**config.mk**
```make
export PLATFORM = ihp-sg13g2
export DESIGN_NAME = ee357_mc_control_flat
export DESIGN_NICKNAME = d
export VERILOG_FILES = /design/src/rtl/ee357_mc_control_pkg.sv /design/src/rtl/ee357_mc_control_if.sv /design/src/rtl/ee357_mc_control_output_decode.sv /design/src/rtl/ee357_mc_control.sv /design/src/flat_wrapper.sv
export SDC_FILE = /design/constraint.sdc
export NUM_CORES = 1
export LEC_CHECK = 0
export BUFFER_PORTS_ARGS = -buffer_cell sg13g2_buf_4
export CORE_AREA = 35 35 98 101
export DETAILED_ROUTE_END_ITERATION = 6
export DIE_AREA = 0 0 133 136
export REMOVE_ABC_BUFFERS = 1
export SLEW_MARGIN = 20
export SYNTH_ARGS = -nofsm -noshare
export SYNTH_HDL_FRONTEND = slang
export SYNTH_SLANG_ARGS = --single-unit
```
**constraint.sdc**
```tcl
create_clock -name clk -period 2.4 [get_ports clk]
set_input_delay 0.48 -clock clk [delete_from_list [all_inputs] [get_ports clk]]
set_output_delay 0.48 -clock clk [all_outputs]
set_load 0.02 [all_outputs]
```
**src/rtl/ee357_mc_control_pkg.sv**
```systemverilog
// Shared encodings for the ee357 multicycle control unit: state codes,
// opcodes, datapath select encodings and the packed control word.
package ee357_mc_pkg;

    typedef enum logic [3:0] {
        S_FETCH     = 4'd0,
        S_DECODE    = 4'd1,
        S_MEM_ADDR  = 4'd2,
        S_MEM_READ  = 4'd3,
        S_MEM_WB    = 4'd4,
        S_MEM_WRITE = 4'd5,
        S_R_EXEC    = 4'd6,
        S_R_WB      = 4'd7,
        S_BRANCH    = 4'd8,
        S_JUMP      = 4'd9,
        S_ADDI_EXEC = 4'd10,
        S_ADDI_WB   = 4'd11
    } state_t;

    localparam logic [5:0] OP_RTYPE = 6'b000000;
    localparam logic [5:0] OP_LW    = 6'b100011;
    localparam logic [5:0] OP_SW    = 6'b101011;
    localparam logic [5:0] OP_BEQ   = 6'b000100;
    localparam logic [5:0] OP_J     = 6'b000010;
    localparam logic [5:0] OP_ADDI  = 6'b001000;

    localparam logic [1:0] ALU_OP_ADD   = 2'b00;
    localparam logic [1:0] ALU_OP_SUB   = 2'b01;
    localparam logic [1:0] ALU_OP_FUNCT = 2'b10;

    localparam logic [1:0] SRC_B_REG     = 2'b00;
    localparam logic [1:0] SRC_B_FOUR    = 2'b01;
    localparam logic [1:0] SRC_B_IMM     = 2'b10;
    localparam logic [1:0] SRC_B_IMM_SH2 = 2'b11;

    localparam logic [1:0] PC_SRC_ALU     = 2'b00;
    localparam logic [1:0] PC_SRC_ALU_OUT = 2'b01;
    localparam logic [1:0] PC_SRC_JUMP    = 2'b10;

    typedef struct packed {
        logic       pc_write;
        logic       pc_write_cond;
        logic       i_or_d;
        logic       mem_read;
        logic       mem_write;
        logic       ir_write;
        logic       mem_to_reg;
        logic       reg_dst;
        logic       reg_write;
        logic       alu_src_a;
        logic [1:0] alu_src_b;
        logic [1:0] alu_op;
        logic [1:0] pc_source;
    } ctrl_t;

endpackage

```
**src/rtl/ee357_mc_control_if.sv**
```systemverilog
// Control bus between the ee357 control unit (master) and the datapath
// (slave). mem_ready only exists when EE357_MC_MEM_WAIT_EN is defined.
interface ee357_mc_control_if;
    logic [5:0] op;
`ifdef EE357_MC_MEM_WAIT_EN
    logic       mem_ready;
`endif
    logic       pc_write;
    logic       pc_write_cond;
    logic       i_or_d;
    logic       mem_read;
    logic       mem_write;
    logic       ir_write;
    logic       mem_to_reg;
    logic       reg_dst;
    logic       reg_write;
    logic       alu_src_a;
    logic [1:0] alu_src_b;
    logic [1:0] alu_op;
    logic [1:0] pc_source;
    logic       illegal_op;
    logic [3:0] state;

    modport master (
        input  op,
`ifdef EE357_MC_MEM_WAIT_EN
        input  mem_ready,
`endif
        output pc_write, pc_write_cond, i_or_d, mem_read, mem_write, ir_write,
               mem_to_reg, reg_dst, reg_write, alu_src_a, alu_src_b, alu_op,
               pc_source, illegal_op, state
    );

    modport slave (
        output op,
`ifdef EE357_MC_MEM_WAIT_EN
        output mem_ready,
`endif
        input  pc_write, pc_write_cond, i_or_d, mem_read, mem_write, ir_write,
               mem_to_reg, reg_dst, reg_write, alu_src_a, alu_src_b, alu_op,
               pc_source, illegal_op, state
    );
endinterface

```
**src/rtl/ee357_mc_control_output_decode.sv**
```systemverilog
// Moore output decode: maps the registered state to the datapath control
// word. Unused state codes produce an all-zero word.
module ee357_mc_output_decode
    import ee357_mc_pkg::*;
(
    input  state_t state,
    output ctrl_t  ctrl
);

    // Per-state control word; everything not listed for a state stays 0.
    always_comb begin
        // NOTE: the all-zero default first means every path assigns ctrl, so no latch.
        ctrl = '0;
        case (state)
            S_FETCH: begin
                ctrl.mem_read  = 1'b1;
                ctrl.ir_write  = 1'b1;
                ctrl.pc_write  = 1'b1;
                ctrl.alu_src_b = SRC_B_FOUR;
            end
            S_DECODE:    ctrl.alu_src_b = SRC_B_IMM_SH2;
            S_MEM_ADDR: begin
                ctrl.alu_src_a = 1'b1;
                ctrl.alu_src_b = SRC_B_IMM;
            end
            S_MEM_READ: begin
                ctrl.mem_read = 1'b1;
                ctrl.i_or_d   = 1'b1;
            end
            S_MEM_WB: begin
                ctrl.reg_write  = 1'b1;
                ctrl.mem_to_reg = 1'b1;
            end
            S_MEM_WRITE: begin
                ctrl.mem_write = 1'b1;
                ctrl.i_or_d    = 1'b1;
            end
            S_R_EXEC: begin
                ctrl.alu_src_a = 1'b1;
                ctrl.alu_op    = ALU_OP_FUNCT;
            end
            S_R_WB: begin
                ctrl.reg_write = 1'b1;
                ctrl.reg_dst   = 1'b1;
            end
            S_BRANCH: begin
                ctrl.alu_src_a     = 1'b1;
                ctrl.alu_op        = ALU_OP_SUB;
                ctrl.pc_write_cond = 1'b1;
                ctrl.pc_source     = PC_SRC_ALU_OUT;
            end
            S_JUMP: begin
                ctrl.pc_write  = 1'b1;
                ctrl.pc_source = PC_SRC_JUMP;
            end
            S_ADDI_EXEC: begin
                ctrl.alu_src_a = 1'b1;
                ctrl.alu_src_b = SRC_B_IMM;
            end
            S_ADDI_WB:   ctrl.reg_write = 1'b1;
            default:     ctrl = '0;
        endcase
    end

endmodule

```
**src/rtl/ee357_mc_control.sv**
```systemverilog
// Multicycle MIPS-subset control unit: state register, next-state logic and
// strobe gating. Optional feature macro: EE357_MC_MEM_WAIT_EN adds the
// mem_ready input and holds FETCH/MEM_READ/MEM_WRITE until memory is ready.
module ee357_mc_control
    import ee357_mc_pkg::*;
(
    input  logic                    clk,
    input  logic                    rst,
    ee357_mc_control_if.master      bus
);

    state_t state_q;
    state_t state_d;
    ctrl_t  ctrl;
    logic   mem_ready;
    logic   fetch_stall;
    logic   strobe_en;
    logic   legal_op;

`ifdef EE357_MC_MEM_WAIT_EN
    assign mem_ready = bus.mem_ready;
`else
    assign mem_ready = 1'b1;
`endif

    // State register; reset wins over any in-flight instruction.
    always_ff @(posedge clk) begin
        // NOTE: non-blocking assignment keeps the register update race-free.
        if (rst) state_q <= S_FETCH;
        else     state_q <= state_d;
    end

    // Next-state selection from the current state, opcode and memory handshake.
    always_comb begin
        state_d = S_FETCH;
        case (state_q)
            S_FETCH:     state_d = mem_ready ? S_DECODE : S_FETCH;
            S_DECODE: begin
                case (bus.op)
                    OP_LW, OP_SW: state_d = S_MEM_ADDR;
                    OP_RTYPE:     state_d = S_R_EXEC;
                    OP_BEQ:       state_d = S_BRANCH;
                    OP_J:         state_d = S_JUMP;
                    OP_ADDI:      state_d = S_ADDI_EXEC;
                    default:      state_d = S_FETCH;
                endcase
            end
            S_MEM_ADDR: begin
                if (bus.op == OP_LW)      state_d = S_MEM_READ;
                else if (bus.op == OP_SW) state_d = S_MEM_WRITE;
                else                      state_d = S_FETCH;
            end
            S_MEM_READ:  state_d = mem_ready ? S_MEM_WB : S_MEM_READ;
            S_MEM_WRITE: state_d = mem_ready ? S_FETCH : S_MEM_WRITE;
            S_R_EXEC:    state_d = S_R_WB;
            S_ADDI_EXEC: state_d = S_ADDI_WB;
            default:     state_d = S_FETCH;
        endcase
    end

    ee357_mc_output_decode u_output_decode (
        .state (state_q),
        .ctrl  (ctrl)
    );

    // Opcode legality, only meaningful while decoding.
    always_comb begin
        legal_op = 1'b0;
        case (bus.op)
            OP_RTYPE, OP_LW, OP_SW, OP_BEQ, OP_J, OP_ADDI: legal_op = 1'b1;
            default:                                       legal_op = 1'b0;
        endcase
    end

    // A stalled fetch keeps the read going but must not load IR or advance PC.
    assign fetch_stall = (state_q == S_FETCH) && !mem_ready;
    assign strobe_en   = !rst;

    assign bus.pc_write      = ctrl.pc_write      & strobe_en & !fetch_stall;
    assign bus.ir_write      = ctrl.ir_write      & strobe_en & !fetch_stall;
    assign bus.pc_write_cond = ctrl.pc_write_cond & strobe_en;
    assign bus.mem_read      = ctrl.mem_read      & strobe_en;
    assign bus.mem_write     = ctrl.mem_write     & strobe_en;
    assign bus.reg_write     = ctrl.reg_write     & strobe_en;
    assign bus.i_or_d        = ctrl.i_or_d;
    assign bus.mem_to_reg    = ctrl.mem_to_reg;
    assign bus.reg_dst       = ctrl.reg_dst;
    assign bus.alu_src_a     = ctrl.alu_src_a;
    assign bus.alu_src_b     = ctrl.alu_src_b;
    assign bus.alu_op        = ctrl.alu_op;
    assign bus.pc_source     = ctrl.pc_source;
    assign bus.illegal_op    = (state_q == S_DECODE) && !legal_op;
    assign bus.state         = state_q;

endmodule

```
**src/flat_wrapper.sv**
```systemverilog
// flat-port wrapper written by rule: the top's interface ports become plain ports
module ee357_mc_control_flat import ee357_mc_pkg::*;
  (clk, rst, bus_op, bus_pc_write, bus_pc_write_cond, bus_i_or_d, bus_mem_read, bus_mem_write, bus_ir_write, bus_mem_to_reg, bus_reg_dst, bus_reg_write, bus_alu_src_a, bus_alu_src_b, bus_alu_op, bus_pc_source, bus_illegal_op, bus_state);
  ee357_mc_control_if bus_i ();
  input  logic clk;
  input  logic rst;
  input wire logic [$bits(bus_i.op)-1:0] bus_op;
  output wire logic [$bits(bus_i.pc_write)-1:0] bus_pc_write;
  output wire logic [$bits(bus_i.pc_write_cond)-1:0] bus_pc_write_cond;
  output wire logic [$bits(bus_i.i_or_d)-1:0] bus_i_or_d;
  output wire logic [$bits(bus_i.mem_read)-1:0] bus_mem_read;
  output wire logic [$bits(bus_i.mem_write)-1:0] bus_mem_write;
  output wire logic [$bits(bus_i.ir_write)-1:0] bus_ir_write;
  output wire logic [$bits(bus_i.mem_to_reg)-1:0] bus_mem_to_reg;
  output wire logic [$bits(bus_i.reg_dst)-1:0] bus_reg_dst;
  output wire logic [$bits(bus_i.reg_write)-1:0] bus_reg_write;
  output wire logic [$bits(bus_i.alu_src_a)-1:0] bus_alu_src_a;
  output wire logic [$bits(bus_i.alu_src_b)-1:0] bus_alu_src_b;
  output wire logic [$bits(bus_i.alu_op)-1:0] bus_alu_op;
  output wire logic [$bits(bus_i.pc_source)-1:0] bus_pc_source;
  output wire logic [$bits(bus_i.illegal_op)-1:0] bus_illegal_op;
  output wire logic [$bits(bus_i.state)-1:0] bus_state;
  assign bus_i.op = bus_op;
  assign bus_pc_write = bus_i.pc_write;
  assign bus_pc_write_cond = bus_i.pc_write_cond;
  assign bus_i_or_d = bus_i.i_or_d;
  assign bus_mem_read = bus_i.mem_read;
  assign bus_mem_write = bus_i.mem_write;
  assign bus_ir_write = bus_i.ir_write;
  assign bus_mem_to_reg = bus_i.mem_to_reg;
  assign bus_reg_dst = bus_i.reg_dst;
  assign bus_reg_write = bus_i.reg_write;
  assign bus_alu_src_a = bus_i.alu_src_a;
  assign bus_alu_src_b = bus_i.alu_src_b;
  assign bus_alu_op = bus_i.alu_op;
  assign bus_pc_source = bus_i.pc_source;
  assign bus_illegal_op = bus_i.illegal_op;
  assign bus_state = bus_i.state;
  ee357_mc_control u_core (.clk(clk), .rst(rst), .bus(bus_i));
endmodule
```
# ---- Word-level counts from Yosys, hierarchy flattened
# Index checks and enable logic that the tools add are counted.
dict set report classes {
  eq_ne 16
  n_mux 18
  n_bitwise 6
  reduce_logical 13
}
# op n
set op_table {}
lappend op_table {{$pmux 4 s6} 1}
lappend op_table {{$pmux 4 s5} 1}
lappend op_table {{$eq 4x3->1 const B} 4}
lappend op_table {{$eq 4x4->1 const B} 4}
lappend op_table {{$eq 6x6->1 const B} 2}
lappend op_table {{$mux 1} 11}
lappend op_table {{$reduce_or 2->1} 5}
lappend op_table {{$eq 4x2->1 const B} 2}
lappend op_table {{$pmux 2 s2} 2}
lappend op_table {{$and 1x1->1} 6}
lappend op_table {{$eq 6x2->1 const B} 1}
lappend op_table {{$eq 6x3->1 const B} 1}
lappend op_table {{$eq 6x4->1 const B} 1}
lappend op_table {{$logic_not 6->1} 1}
lappend op_table {{$pmux 2 s3} 1}
lappend op_table {{$reduce_or 6->1} 1}
lappend op_table {{$eq 4x1->1 const B} 1}
lappend op_table {{$logic_not 4->1} 1}
lappend op_table {{$mux 4} 1}
lappend op_table {{$reduce_or 4->1} 1}
lappend op_table {{$mux 3} 1}
lappend op_table {{$reduce_or 3->1} 1}
lappend op_table {{$logic_not 1->1} 2}
lappend op_table {{$logic_and 1x1->1} 1}
dict set report word_totals {
  ff_bits 4
  inputBits 8
  out_inout_bits 21
  elab_cells 54
}

# ---- Longest topological paths before layout
# Gate-level depths: netlist of run 1.
dict set report logic_depth {
  word_depth 5
  depth_mapped 5
  depth_no_buf 4
}

# ---- Cells and area by module
# A second synthesis of run 1 with hierarchy kept.
dict set report hier_totals {
  cells_unflattened 92
  hier_area_um2 1063.2
}
# module n_inst cells_each area_per_inst_um2 seq_area_each_um2
set modules_own_cells {}
lappend modules_own_cells {ee357_mc_control 1 60 723.9 196.0}
lappend modules_own_cells {ee357_mc_output_decode 1 32 339.3 0.0}

# ---- Worst setup path before layout of run 1
# OpenSTA, ideal clock, no wires.
dict set report synth_timing {
  path_type {register to output}
  start {register u_core.state_q[3], in the netlist u_core.bus.state[3]}
  end {output bus_pc_write_cond}
  arrival_time_ps 1006
  required_time_ps 1920
  setup_slack_ps 914
  stages_incl_launch_ff 5
  n_path_buf 1
  path_cell_list {dfrbpq_1 buf_8 nand2_1 nor3_1 nor2b_1}
}
dict set report synth_between {
  elab_chain_len 3
}
# element line_no
set synth_lines {}
lappend synth_lines {{start, declared} ee357_mc_control.sv:12} ;# state_t state_q;
lappend synth_lines {{start signal, assigned} ee357_mc_control.sv:30} ;# else state_q <= state_d;
lappend synth_lines {{$eq 4x4->1} ee357_mc_control_output_decode.sv:14} ;# case (state)
lappend synth_lines {{$mux 1} ee357_mc_control_output_decode.sv:14}
lappend synth_lines {{$and 1x1->1} ee357_mc_control.sv:81} ;# assign bus.pc_write_cond = ctrl.pc_write_cond & strobe_en;
lappend synth_lines {{end, declared} flat_wrapper.sv:9} ;# output wire logic [$bits(bus_i.pc_write_cond)-1:0] bus_pc_write_cond;
# Every way passes these cells.

# ---- Final worst setup path of run 1
dict set report layout_timing {
  start {register u_core.state_q[0], in the netlist u_core.bus.state[0]}
  end {output bus_reg_write}
}
dict set report layout_between {
  elab_chain_len 4
  word_cells_on_any_way 6
  classes_between {eq/ne (3); mux (1); bitwise (1); reduce/logical (1)}
}
# element line_no
set layout_lines {}
lappend layout_lines {{$eq 4x4->1 or $eq 4x3->1 (tied branches)} ee357_mc_control_output_decode.sv:14}
lappend layout_lines {{$reduce_or 3->1 (no source line) *} -}
lappend layout_lines {{$mux 1 *} ee357_mc_control_output_decode.sv:14}
lappend layout_lines {{$and 1x1->1 *} ee357_mc_control.sv:84} ;# assign bus.reg_write = ctrl.reg_write & strobe_en;
lappend layout_lines {{end, declared} flat_wrapper.sv:16} ;# output wire logic [$bits(bus_i.reg_write)-1:0] bus_reg_write;
# Mark *: on every way between the ends. The rest lies on a longest branch, timed or not.

==> results.py, run 1 <==
metrics = {
    "final_layout": {
        "fin_nets": 123,
        "n_antenna_cell": 0,
        "drive_gt1_frac": 0.3009,
        "largest_reg_flops": 4,
        "nFillCells": 267,
        "post-route-util": 0.3535,
        "multiInputGateArea_sq_um": 631.4,
        "final_common_cell": "buf_4",
        "stdcell_count": 113,
        "final_cell_mix": "buf_4, nand2b_1, nor2_1, nor3_1, a21oi_1",
        "area_growth_pct": 45.87,
        "seq_area_sq_um": 196.0,
    },
    "timing": {
        "rsz0062_at_grt": "false",
        "maxSlewHeadroom": 0.9209,
        "fin_crit_ns": 1.596,
        "drv_fanout": 0,
        "maxSlewViolCount": 0,
        "skew_ns": 0.003042,
        "fmax_mhz": 626.5,
        "setup_violations": 0,
        "finalHoldViolCount": 0,
        "finalCritPeriodShare": 0.6651,
        "tns_ns": 0,
        "tightest_slew_ns": 0.1983,
    },
    "clock_network": {
        "insertion_delay_ns": 0.14,
        "cts_sinks": 4,
        "cts_root_buf": "buf_2",
        "cts_tree": "done",
        "cts_setup_buffers": 0,
        "clk_pin_slew_ns": 0.03,
        "htree_levels": 1,
        "cts_resized": 0,
        "cts_made_buffers": 3,
        "ctsLongestPathBuffers": 2,
        "hold_buffers": 0,
    },
    "setup_path": {
        "critPathCaptureType": "output pin",
        "cp_max_fo": 8,
        "worstReg2RegEnd": "u_core.bus.state[1]",
        "cp.arrival_ns": 1.12,
        "critPathKind": "reg2out",
        "r2r_cells": 5,
        "crit_slowest_cell": "dfrbpq_1",
        "slowest_delay_ns": 0.24,
        "cp_num_buf_inv": 2,
        "reg2reg_slack_ns": 1.40,
        "path_cells": "buf_1 -> nand2b_1 -> nand3b_1 -> o21ai_1 -> nor2b_1 -> buf_4",
        "crit_family": "simple AND/OR/NAND/NOR gates",
        "critPathLaunchType": "flop",
        "r2r_start": "u_core.bus.state[0]",
        "crit_required_ns": 1.92,
    },
    "floorplanning": {
        "core_sq_um": 3803,
        "dieHeight_um": 136,
        "taps": 0,
        "die_w_um": 133,
        "die-area_sq_um": 18090,
        "ios": 29,
        "rows": 16,
        "start_util": 0.2424,
    },
    "global_routing": {
        "grt-ovfl-total": 0,
        "track_usage": 0.02186,
        "antenna_found_initial": 0,
        "grt_pass1_vias": 615,
        "grt_pass1_wl_um": 4240,
        "grt_max_degree": 9,
    },
    "place": {
        "numPortBuffers": 28,
        "place_inst": 110,
        "gp_congestion": 0.4984,
        "dp.final_hpwl_um": 2610,
    },
    "worst_hold_path": {
        "holdPathStages": 1,
        "hold_end": "u_core.bus.state[0]",
        "hp-start": "u_core.bus.state[0]",
        "holdCritPathClass": "reg2reg",
    },
    "power_and_ir_drop": {
        "vdd_drop_max_uv": 959.8,
        "p_per_area_nw_per_um2": 135.5,
        "leakage_nw": 160.1,
    },
    "synthesis": {
        "netlist-cell-type-count": 27,
        "synth_seq_cells": 4,
        "synth_area_sq_um": 921.7,
        "yosys_warnings": 1,
        "netlist_instances": 79,
        "syn_area_per_cell_sq_um": 11.67,
        "ys_seq_area_frac": 0.2126,
    },
    "drt": {
        "wirelength_um": 2976,
        "drtIter0Drc": 8,
        "vias": 595,
        "first_pass_iters": 2,
        "wl_per_cell_um": 26.34,
        "drcViolationCount": 0,
        "antenna_left": 0,
        "via_per_inst": 5.265,
    },
    "job": {
        "cap_violations": 0,
    },
    "run_status": {
        "status": "finished clean",
    },
}
per-layer routing:
| layer | global-route usage | vias up | wire length, um |
|---|---|---|---|
| Metal1 | - | 342 | - |
| Metal4 | 0 | 0 | 2 |
| Metal2 | 0.05502 | 251 | 1728 |
| Metal3 | 0.03479 | 2 | 1245 |
| Metal5 | 0 | - | 0 |
Yosys cell counts:
cell,n,area [sq um]
nand2b_1,8,72.58
nor2_1,8,58.06
a21oi_1,7,63.50
nor3_1,7,63.50
nand2_1,5,36.29
o21ai_1,5,45.36
dfrbpq_1,4,196.0
nor2b_1,4,36.29
nor4_1,4,43.55
buf_1,2,14.52
buf_4,2,29.03
inv_1,2,10.89
nand3_1,2,18.14
nand3b_1,2,25.40
nand4_1,2,21.77
or2_1,2,18.14
or3_1,2,25.40
xor2_1,2,29.03
a21o_1,1,12.70
a221oi_1,1,14.52
and2_1,1,9.072
buf_2,1,9.072
buf_8,1,23.59
nor2_2,1,10.89
nor3_2,1,16.33
or2_2,1,10.89
tiehi,1,7.258
per-stage QoR:
step / power [mW] / cell area, sq um / worst slack (ns) / hold WS, ns
5_1_grt: 0.1909 / 1344 / 0.7212 / 0.3949
3_3_place_gp: 0.1427 / 1317 / 0.8138 / 0.3654
2_1_floorplan: 0.1155 / 867.3 / 0.7133 / 0.4149
6_report: 0.1822 / 1344 / 0.8037 / 0.3669
3_5_place_dp: 0.1431 / 1317 / 0.8251 / 0.3577
4_1_cts: 0.1845 / 1344 / 0.7951 / 0.3683
cells by family after synthesis:
kind of cell,Yosys count,share of synthesized area
xor+xnor,2,0.03150
compound gates,14,0.1476
other cells,1,0.007874
buf+inv,8,0.09449
simple gates,50,0.5059
flops,4,0.2126
worst max path at each step:
stage / from / end / slack, ns / cells past startpoint
floorplan: u_core.bus.state[3] / bus_pc_write_cond / 0.71 / 3
global placement: bus_op[2] / bus_illegal_op / 0.81 / 6
detailed placement: bus_op[2] / bus_illegal_op / 0.83 / 6
CTS: u_core.bus.state[0] / bus_reg_write / 0.80 / 6
global route: u_core.bus.state[0] / bus_illegal_op / 0.72 / 4
finish: u_core.bus.state[0] / bus_reg_write / 0.80 / 6
power breakdown:
| group | internal [mW] | switching (mW) |
|---|---|---|
| clock network | 0.0243 | 0.0165 |
| registers | 0.0921 | 0.00172 |
| logic | 0.0228 | 0.0247 |
| total | 0.139 | 0.0429 |
area by class of cell:
cell class,instances,area share
repair buffers,34,0.3347
clock buffers,3,0.02024
tie cells,4,0.02159
inverters,2,0.008097
multi-input cells,66,0.4696
flip-flops and latches,4,0.1457
(Power assumes the default switching activity.)
==> run 2, diff against run 1 <==
--- a/config.mk
+++ b/config.mk
@@ -5,6 +5,7 @@
 export SDC_FILE = /design/constraint.sdc
 export NUM_CORES = 1
 export LEC_CHECK = 0
+export ABC_AREA = 1
 export BUFFER_PORTS_ARGS = -buffer_cell sg13g2_buf_4
 export CORE_AREA = 35 35 98 101
 export DETAILED_ROUTE_END_ITERATION = 6
==> constraint.sdc (replaced) <==
create_clock -name clk -period 1.4 [get_ports clk]
set_input_delay 0.28 -clock clk [delete_from_list [all_inputs] [get_ports clk]]
set_output_delay 0.28 -clock clk [all_outputs]
set_load 0.02 [all_outputs]
==> run 2 against run 1 <==
  * First-iteration DRC count grew to 4.4 times the previous value
  * Total power increased by 68%
  * Setup slack worse by 0.72 ns
  * Synthesized cell count is 14% higher
  * Die area stayed put
  * Flip-flop and latch count unchanged
  * Routed wire length fell by 7.4%
  * Worst hold slack improved by 0.044 ns
  * Cell area down 0.67%
  * Critical path depth is 2 higher
  * Clock skew shrank 0.0025 ns
  * Cell count increased by 8.8%
  * Critical path type unchanged
==> results.py, run 2 <==
metrics = {
    "run_status": {
        "status": "finished clean",
    },
    "clock_network": {
        "insertion_delay_ns": 0.13,
        "clk_pin_slew_ns": 0.03,
        "ctsLongestPathBuffers": 2,
        "cts_resized": 0,
        "cts_setup_buffers": 0,
        "cts_root_buf": "buf_2",
        "cts_tree": "done",
        "cts_sinks": 4,
        "cts_made_buffers": 3,
        "hold_buffers": 0,
        "htree_levels": 1,
    },
    "synthesis": {
        "yosys-top-cells-area": "dfrbpq_1, nor2_1, nand2_1",
        "ys_seq_area_frac": 0.2209,
        "syn_area_per_cell_sq_um": 9.858,
        "netlist-cell-type-count": 18,
        "yosys_warnings": 1,
        "synth_seq_cells": 4,
        "netlist_instances": 90,
        "yosys.area.top_type_share": 0.2209,
        "synth_area_sq_um": 887.2,
        "yosys-top-cells-count": "nor2_1, nand2_1, inv_1, nand3_1",
        "yosysMostFrequentCell": "nor2_1",
        "yosysTopAreaCell": "dfrbpq_1",
        "synthFlopType": "dfrbpq_1",
    },
    "place": {
        "gp_congestion": 0.5347,
        "dp.final_hpwl_um": 2506,
        "numPortBuffers": 28,
        "pre_cts_slack_ns": 0.2230,
    },
    "timing": {
        "maxSlewHeadroom": 0.9386,
        "whs_ns": 0.4108,
        "skew_ns": 0.0005092,
        "tightest_slew_ns": 0.1540,
        "drv_fanout": 0,
        "finalHoldViolCount": 0,
        "maxSlewViolCount": 0,
        "fmax_mhz": 761.0,
        "rsz0062_at_grt": "false",
        "tns_ns": 0,
        "fin_crit_ns": 1.314,
        "finalCritPeriodShare": 0.9386,
        "setup_violations": 0,
        "finalWorstSetupSlack_ns": 0.08592,
    },
    "setup_path": {
        "critPathCaptureType": "output pin",
        "cp.arrival_ns": 1.03,
        "cp_max_fo": 5,
        "critPathKind": "reg2out",
        "critPathLaunchType": "flop",
        "crit_required_ns": 1.12,
    },
    "final_layout": {
        "final_cell_mix": "buf_4, nor2_1, nand2_1, inv_1, nand3_1",
        "final_common_cell": "buf_4",
        "post-route-util": 0.3511,
        "area_growth_pct": 50.51,
        "largest_reg_flops": 4,
        "n_antenna_cell": 0,
        "drive_gt1_frac": 0.3577,
        "fin_nets": 133,
    },
    "drt": {
        "drcViolationCount": 0,
        "wl_per_cell_um": 22.40,
        "drtIter0Drc": 35,
        "wl_metal3_um": 1192,
        "wirelength_um": 2755,
        "vias": 595,
        "via_per_inst": 4.837,
        "wl_metal2_um": 1541,
        "first_pass_iters": 4,
        "antenna_left": 0,
        "wl_metal4_um": 21,
    },
    "power_and_ir_drop": {
        "p_comb_frac": 0.251,
        "switchingPower_uw": 69.82,
        "p_int_uw": 236.2,
        "p_per_area_nw_per_um2": 229.3,
        "vdd_drop_max_uv": 1481,
        "p_seq_frac": 0.528,
        "switching_share": 0.2280,
        "total_power_uw": 306.2,
        "leakage_nw": 159.5,
        "power_frac_clock": 0.221,
    },
    "floorplanning": {
        "ios": 29,
        "core_sq_um": 3803,
        "dieHeight_um": 136,
        "die-area_sq_um": 18090,
        "taps": 0,
        "die_w_um": 133,
        "start_util": 0.2333,
        "rows": 16,
    },
    "worst_hold_path": {
        "holdCritPathClass": "in2reg",
    },
    "global_routing": {
        "antenna_found_initial": 0,
        "grt_pass1_vias": 571,
        "grt_pass1_wl_um": 3974,
        "grt_use_metal2": 0.05553,
        "use_metal3": 0.03010,
        "grt-ovfl-total": 0,
        "grt-busiest-layer": "Metal2",
        "track_usage": 0.02064,
        "metal4_usage": 0,
        "grt_max_degree": 8,
    },
    "job": {
        "cap_violations": 0,
    },
}
## run 2: cell types whose count changed after synthesis, sizes merged, moves of 3 or more
cell,before,now
nand3,2,5
a21oi,7,4
buf,6,1
inv,2,16
nor3,8,3
nand2b,8,2
nor4,4,0
nor2,9,25
nand2,5,21
or2,3,0
## run 2: cell type report
| type | count | area, sq um |
|---|---|---|
| fill | 274 | 2468 |
| multi-input combinational | 68 | 584.2 |
| timing repair buffer | 28 | 406.4 |
| sequential | 4 | 196.0 |
| inverter | 16 | 92.53 |
| tie | 4 | 29.03 |
| clock buffer | 3 | 27.22 |
## run 2: logic make-up after synthesis
kind of cell,synth area share
flip-flops,0.2209
AO/OA/AOI/OAI,0.07157
XOR/XNOR,0.01636
other,0.008180
buffers and inverters,0.1125
AND/OR/NAND/NOR,0.5706
## run 2: power groups by stage
stage	logic, mW	registers (mW)	clock network, mW
final	0.0769	0.162	0.0675
after global routing	0.0848	0.162	0.0771
after CTS	0.0788	0.162	0.0696
after detailed placement	0.0785	0.163	0
after global placement	0.0780	0.163	0
after floorplan	0.0350	0.164	0
## run 2: metrics by stage
stage,instance area [sq um],cells
6_report,1335,123
5_1_grt,1335,123
4_1_cts,1335,123
3_5_place_dp,1308,120
3_3_place_gp,1308,120
2_1_floorplan,901.8,92
## run 2: metal layers
metal | part of all wire | vias up
Metal1 | - | 336
Metal4 | 0.0076 | 0
Metal2 | 0.56 | 255
Metal3 | 0.43 | 4
Metal5 | 0 | -
## run 2: worst max-delay path: stages (launching register included)
cell and delay [ns]:
dfrbpq_1 0.23, nor2_2 0.11, inv_2 0.06, nor2_2 0.09
nand2_2 0.10, inv_1 0.06, o21ai_1 0.06, nor3_2 0.07
buf_4 0.12
## run 2: path summary, 6_finish.rpt
kind                            cells past startpoint                   to  slack [ns]                start
worst min-delay path                                4  u_core.bus.state[1]        0.41            bus_op[2]
worst min register to register                      4  u_core.bus.state[3]        0.44  u_core.bus.state[3]
worst max-delay path                                8       bus_illegal_op        0.09  u_core.bus.state[2]
worst max register to register                      7  u_core.bus.state[3]        0.48  u_core.bus.state[2]
==> run 3, diff against run 2 <==
--- a/config.mk
+++ b/config.mk
@@ -5,7 +5,6 @@
 export SDC_FILE = /design/constraint.sdc
 export NUM_CORES = 1
 export LEC_CHECK = 0
-export ABC_AREA = 1
 export BUFFER_PORTS_ARGS = -buffer_cell sg13g2_buf_4
 export CORE_AREA = 35 35 98 101
 export DETAILED_ROUTE_END_ITERATION = 6
==> run 3 against run 2 <==
  * Sequential power hardly changed
  * Setup slack better by 0.052 ns
  * Critical path depth shrank 4
  * Fmax rose by 4.1%
  * Clock-buffer cell count is the same
  * Non-clock buffer count grew 8
  * Flip-flop and latch count did not move
  * Global-route usage is 0.32 points higher
  * Cell count decreased by 6.5%
  * First-iteration DRC count rose by 2.9%
  * Largest cell class unchanged
==> results.py, run 3 (synthesis results as in run 1) <==
metrics = {
    "run_status": {
        "status": "finished clean",
    },
    "floorplanning": {
        "start_util": 0.2424,
        "rows": 16,
        "ios": 29,
        "die_w_um": 133,
        "core_sq_um": 3803,
        "taps": 0,
        "dieHeight_um": 136,
        "die-area_sq_um": 18090,
    },
    "setup_path": {
        "crit_required_ns": 1.12,
        "worstReg2RegEnd": "u_core.bus.state[0]",
        "r2r_start": "u_core.bus.state[1]",
        "reg2reg_slack_ns": 0.40,
        "critPathKind": "reg2out",
        "critPathCaptureType": "output pin",
        "cp.arrival_ns": 0.98,
        "r2r_cells": 5,
        "cp_max_fo": 8,
        "critPathLaunchType": "flop",
    },
    "worst_hold_path": {
        "hold_end": "u_core.bus.state[0]",
        "holdCritPathClass": "in2reg",
        "holdPathStages": 3,
        "hp-start": "bus_op[1]",
    },
    "global_routing": {
        "grt-ovfl-total": 0,
        "antenna_found_initial": 0,
        "grt_pass1_wl_um": 4651,
        "track_usage": 0.02380,
        "grt_max_degree": 9,
        "grt_pass1_vias": 649,
    },
    "timing": {
        "drv_fanout": 0,
        "finalCritPeriodShare": 0.9018,
        "finalHoldViolCount": 0,
        "maxSlewViolCount": 0,
        "tightest_slew_ns": 0.2085,
        "rsz0062_at_grt": "false",
        "skew_ns": 0.009128,
        "finalWorstSetupSlack_ns": 0.1375,
        "tns_ns": 0,
        "setup_violations": 0,
        "fin_crit_ns": 1.262,
        "fmax_mhz": 792.1,
        "maxSlewHeadroom": 0.9168,
    },
    "clock_network": {
        "cts_root_buf": "buf_2",
        "cts_setup_buffers": 0,
        "clk_pin_slew_ns": 0.03,
        "insertion_delay_ns": 0.14,
        "cts_tree": "done",
        "htree_levels": 1,
        "cts_made_buffers": 3,
        "ctsLongestPathBuffers": 2,
        "cts_sinks": 4,
    },
    "drt": {
        "wl_per_cell_um": 27.49,
        "drcViolationCount": 0,
        "antenna_left": 0,
        "via_per_inst": 5.678,
        "first_pass_iters": 4,
        "drtIter0Drc": 36,
        "wirelength_um": 3161,
        "vias": 653,
    },
    "power_and_ir_drop": {
        "vdd_drop_max_uv": 1501,
        "p_per_area_nw_per_um2": 234.4,
        "leakage_nw": 158.4,
    },
    "place": {
        "numPortBuffers": 28,
        "dp.final_hpwl_um": 2737,
        "gp_congestion": 0.5023,
        "place_inst": 112,
        "pre_cts_slack_ns": 0.2195,
    },
    "job": {
        "cap_violations": 0,
    },
    "final_layout": {
        "fin_nets": 125,
        "n_antenna_cell": 0,
        "stdcell_count": 115,
        "final_cell_mix": "buf_4, nand2b_1, nor2_1, a21oi_1",
        "area_growth_pct": 50.20,
        "final_common_cell": "buf_4",
        "drive_gt1_frac": 0.3217,
        "largest_reg_flops": 4,
    },
}
[run 3: how the worst max path moves through the flow]
stage                                    to           startpoint  slack, ns  depth (start not counted)
after detailed placement     bus_illegal_op            bus_op[3]       0.22                          6
after global routing          bus_reg_write  u_core.bus.state[0]       0.04                          6
final                        bus_illegal_op  u_core.bus.state[0]       0.14                          4
after global placement       bus_illegal_op            bus_op[0]       0.24                          6
after CTS                 bus_pc_write_cond  u_core.bus.state[3]       0.08                          4
after floorplan           bus_pc_write_cond  u_core.bus.state[3]      -0.09                          3
[run 3: power breakdown]
part	total, mW	switching [mW]	internal [mW]
Clock	0.0757	0.0337	0.0419
Sequential	0.161	0.00313	0.158
Combinational	0.0881	0.0447	0.0434
[run 3: routing by layer]
| layer | up-vias | wire length (um) | GRT usage |
|---|---|---|---|
| Metal5 | - | 0 | 0 |
| Metal4 | 0 | 60 | 0 |
| Metal3 | 17 | 1354 | 0.03694 |
| Metal2 | 290 | 1746 | 0.06111 |
| Metal1 | 346 | - | - |
[run 3: repair_timing]
action / 4_1_cts / 5_1_grt
setup endpoints to repair: 0 / 1
hold endpoints to repair: 0 / 0
hold buffers: 0 / 0
gates resized for setup: 0 / 1
[run 3: stage by stage]
stage	hold slack, ns	area [sq um]	power, mW	util
floorplan	0.3924	867.3	0.1980	-
global placement	0.4033	1350	0.2502	0.3550
detailed placement	0.3875	1350	0.2520	0.3550
CTS	0.3616	1377	0.3272	0.3621
global route	0.3701	1384	0.3400	0.3640
finish	0.3626	1384	0.3246	0.3640
[run 3: critical path: stages, from the launching register on]
cell,delay [ns]
dfrbpq_1,0.24
buf_8,0.12
nand2b_1,0.14
nor4_1,0.19
buf_4,0.15
[run 3: final cells by class]
cell class              count  area (sq um)
clock buffers               3         27.22
flip-flops and latches      4         196.0
fillers                   264          2419
multi-input cells          66         638.7
repair buffers             36         482.6
tie cells                   4         29.03
inverters                   2         10.89
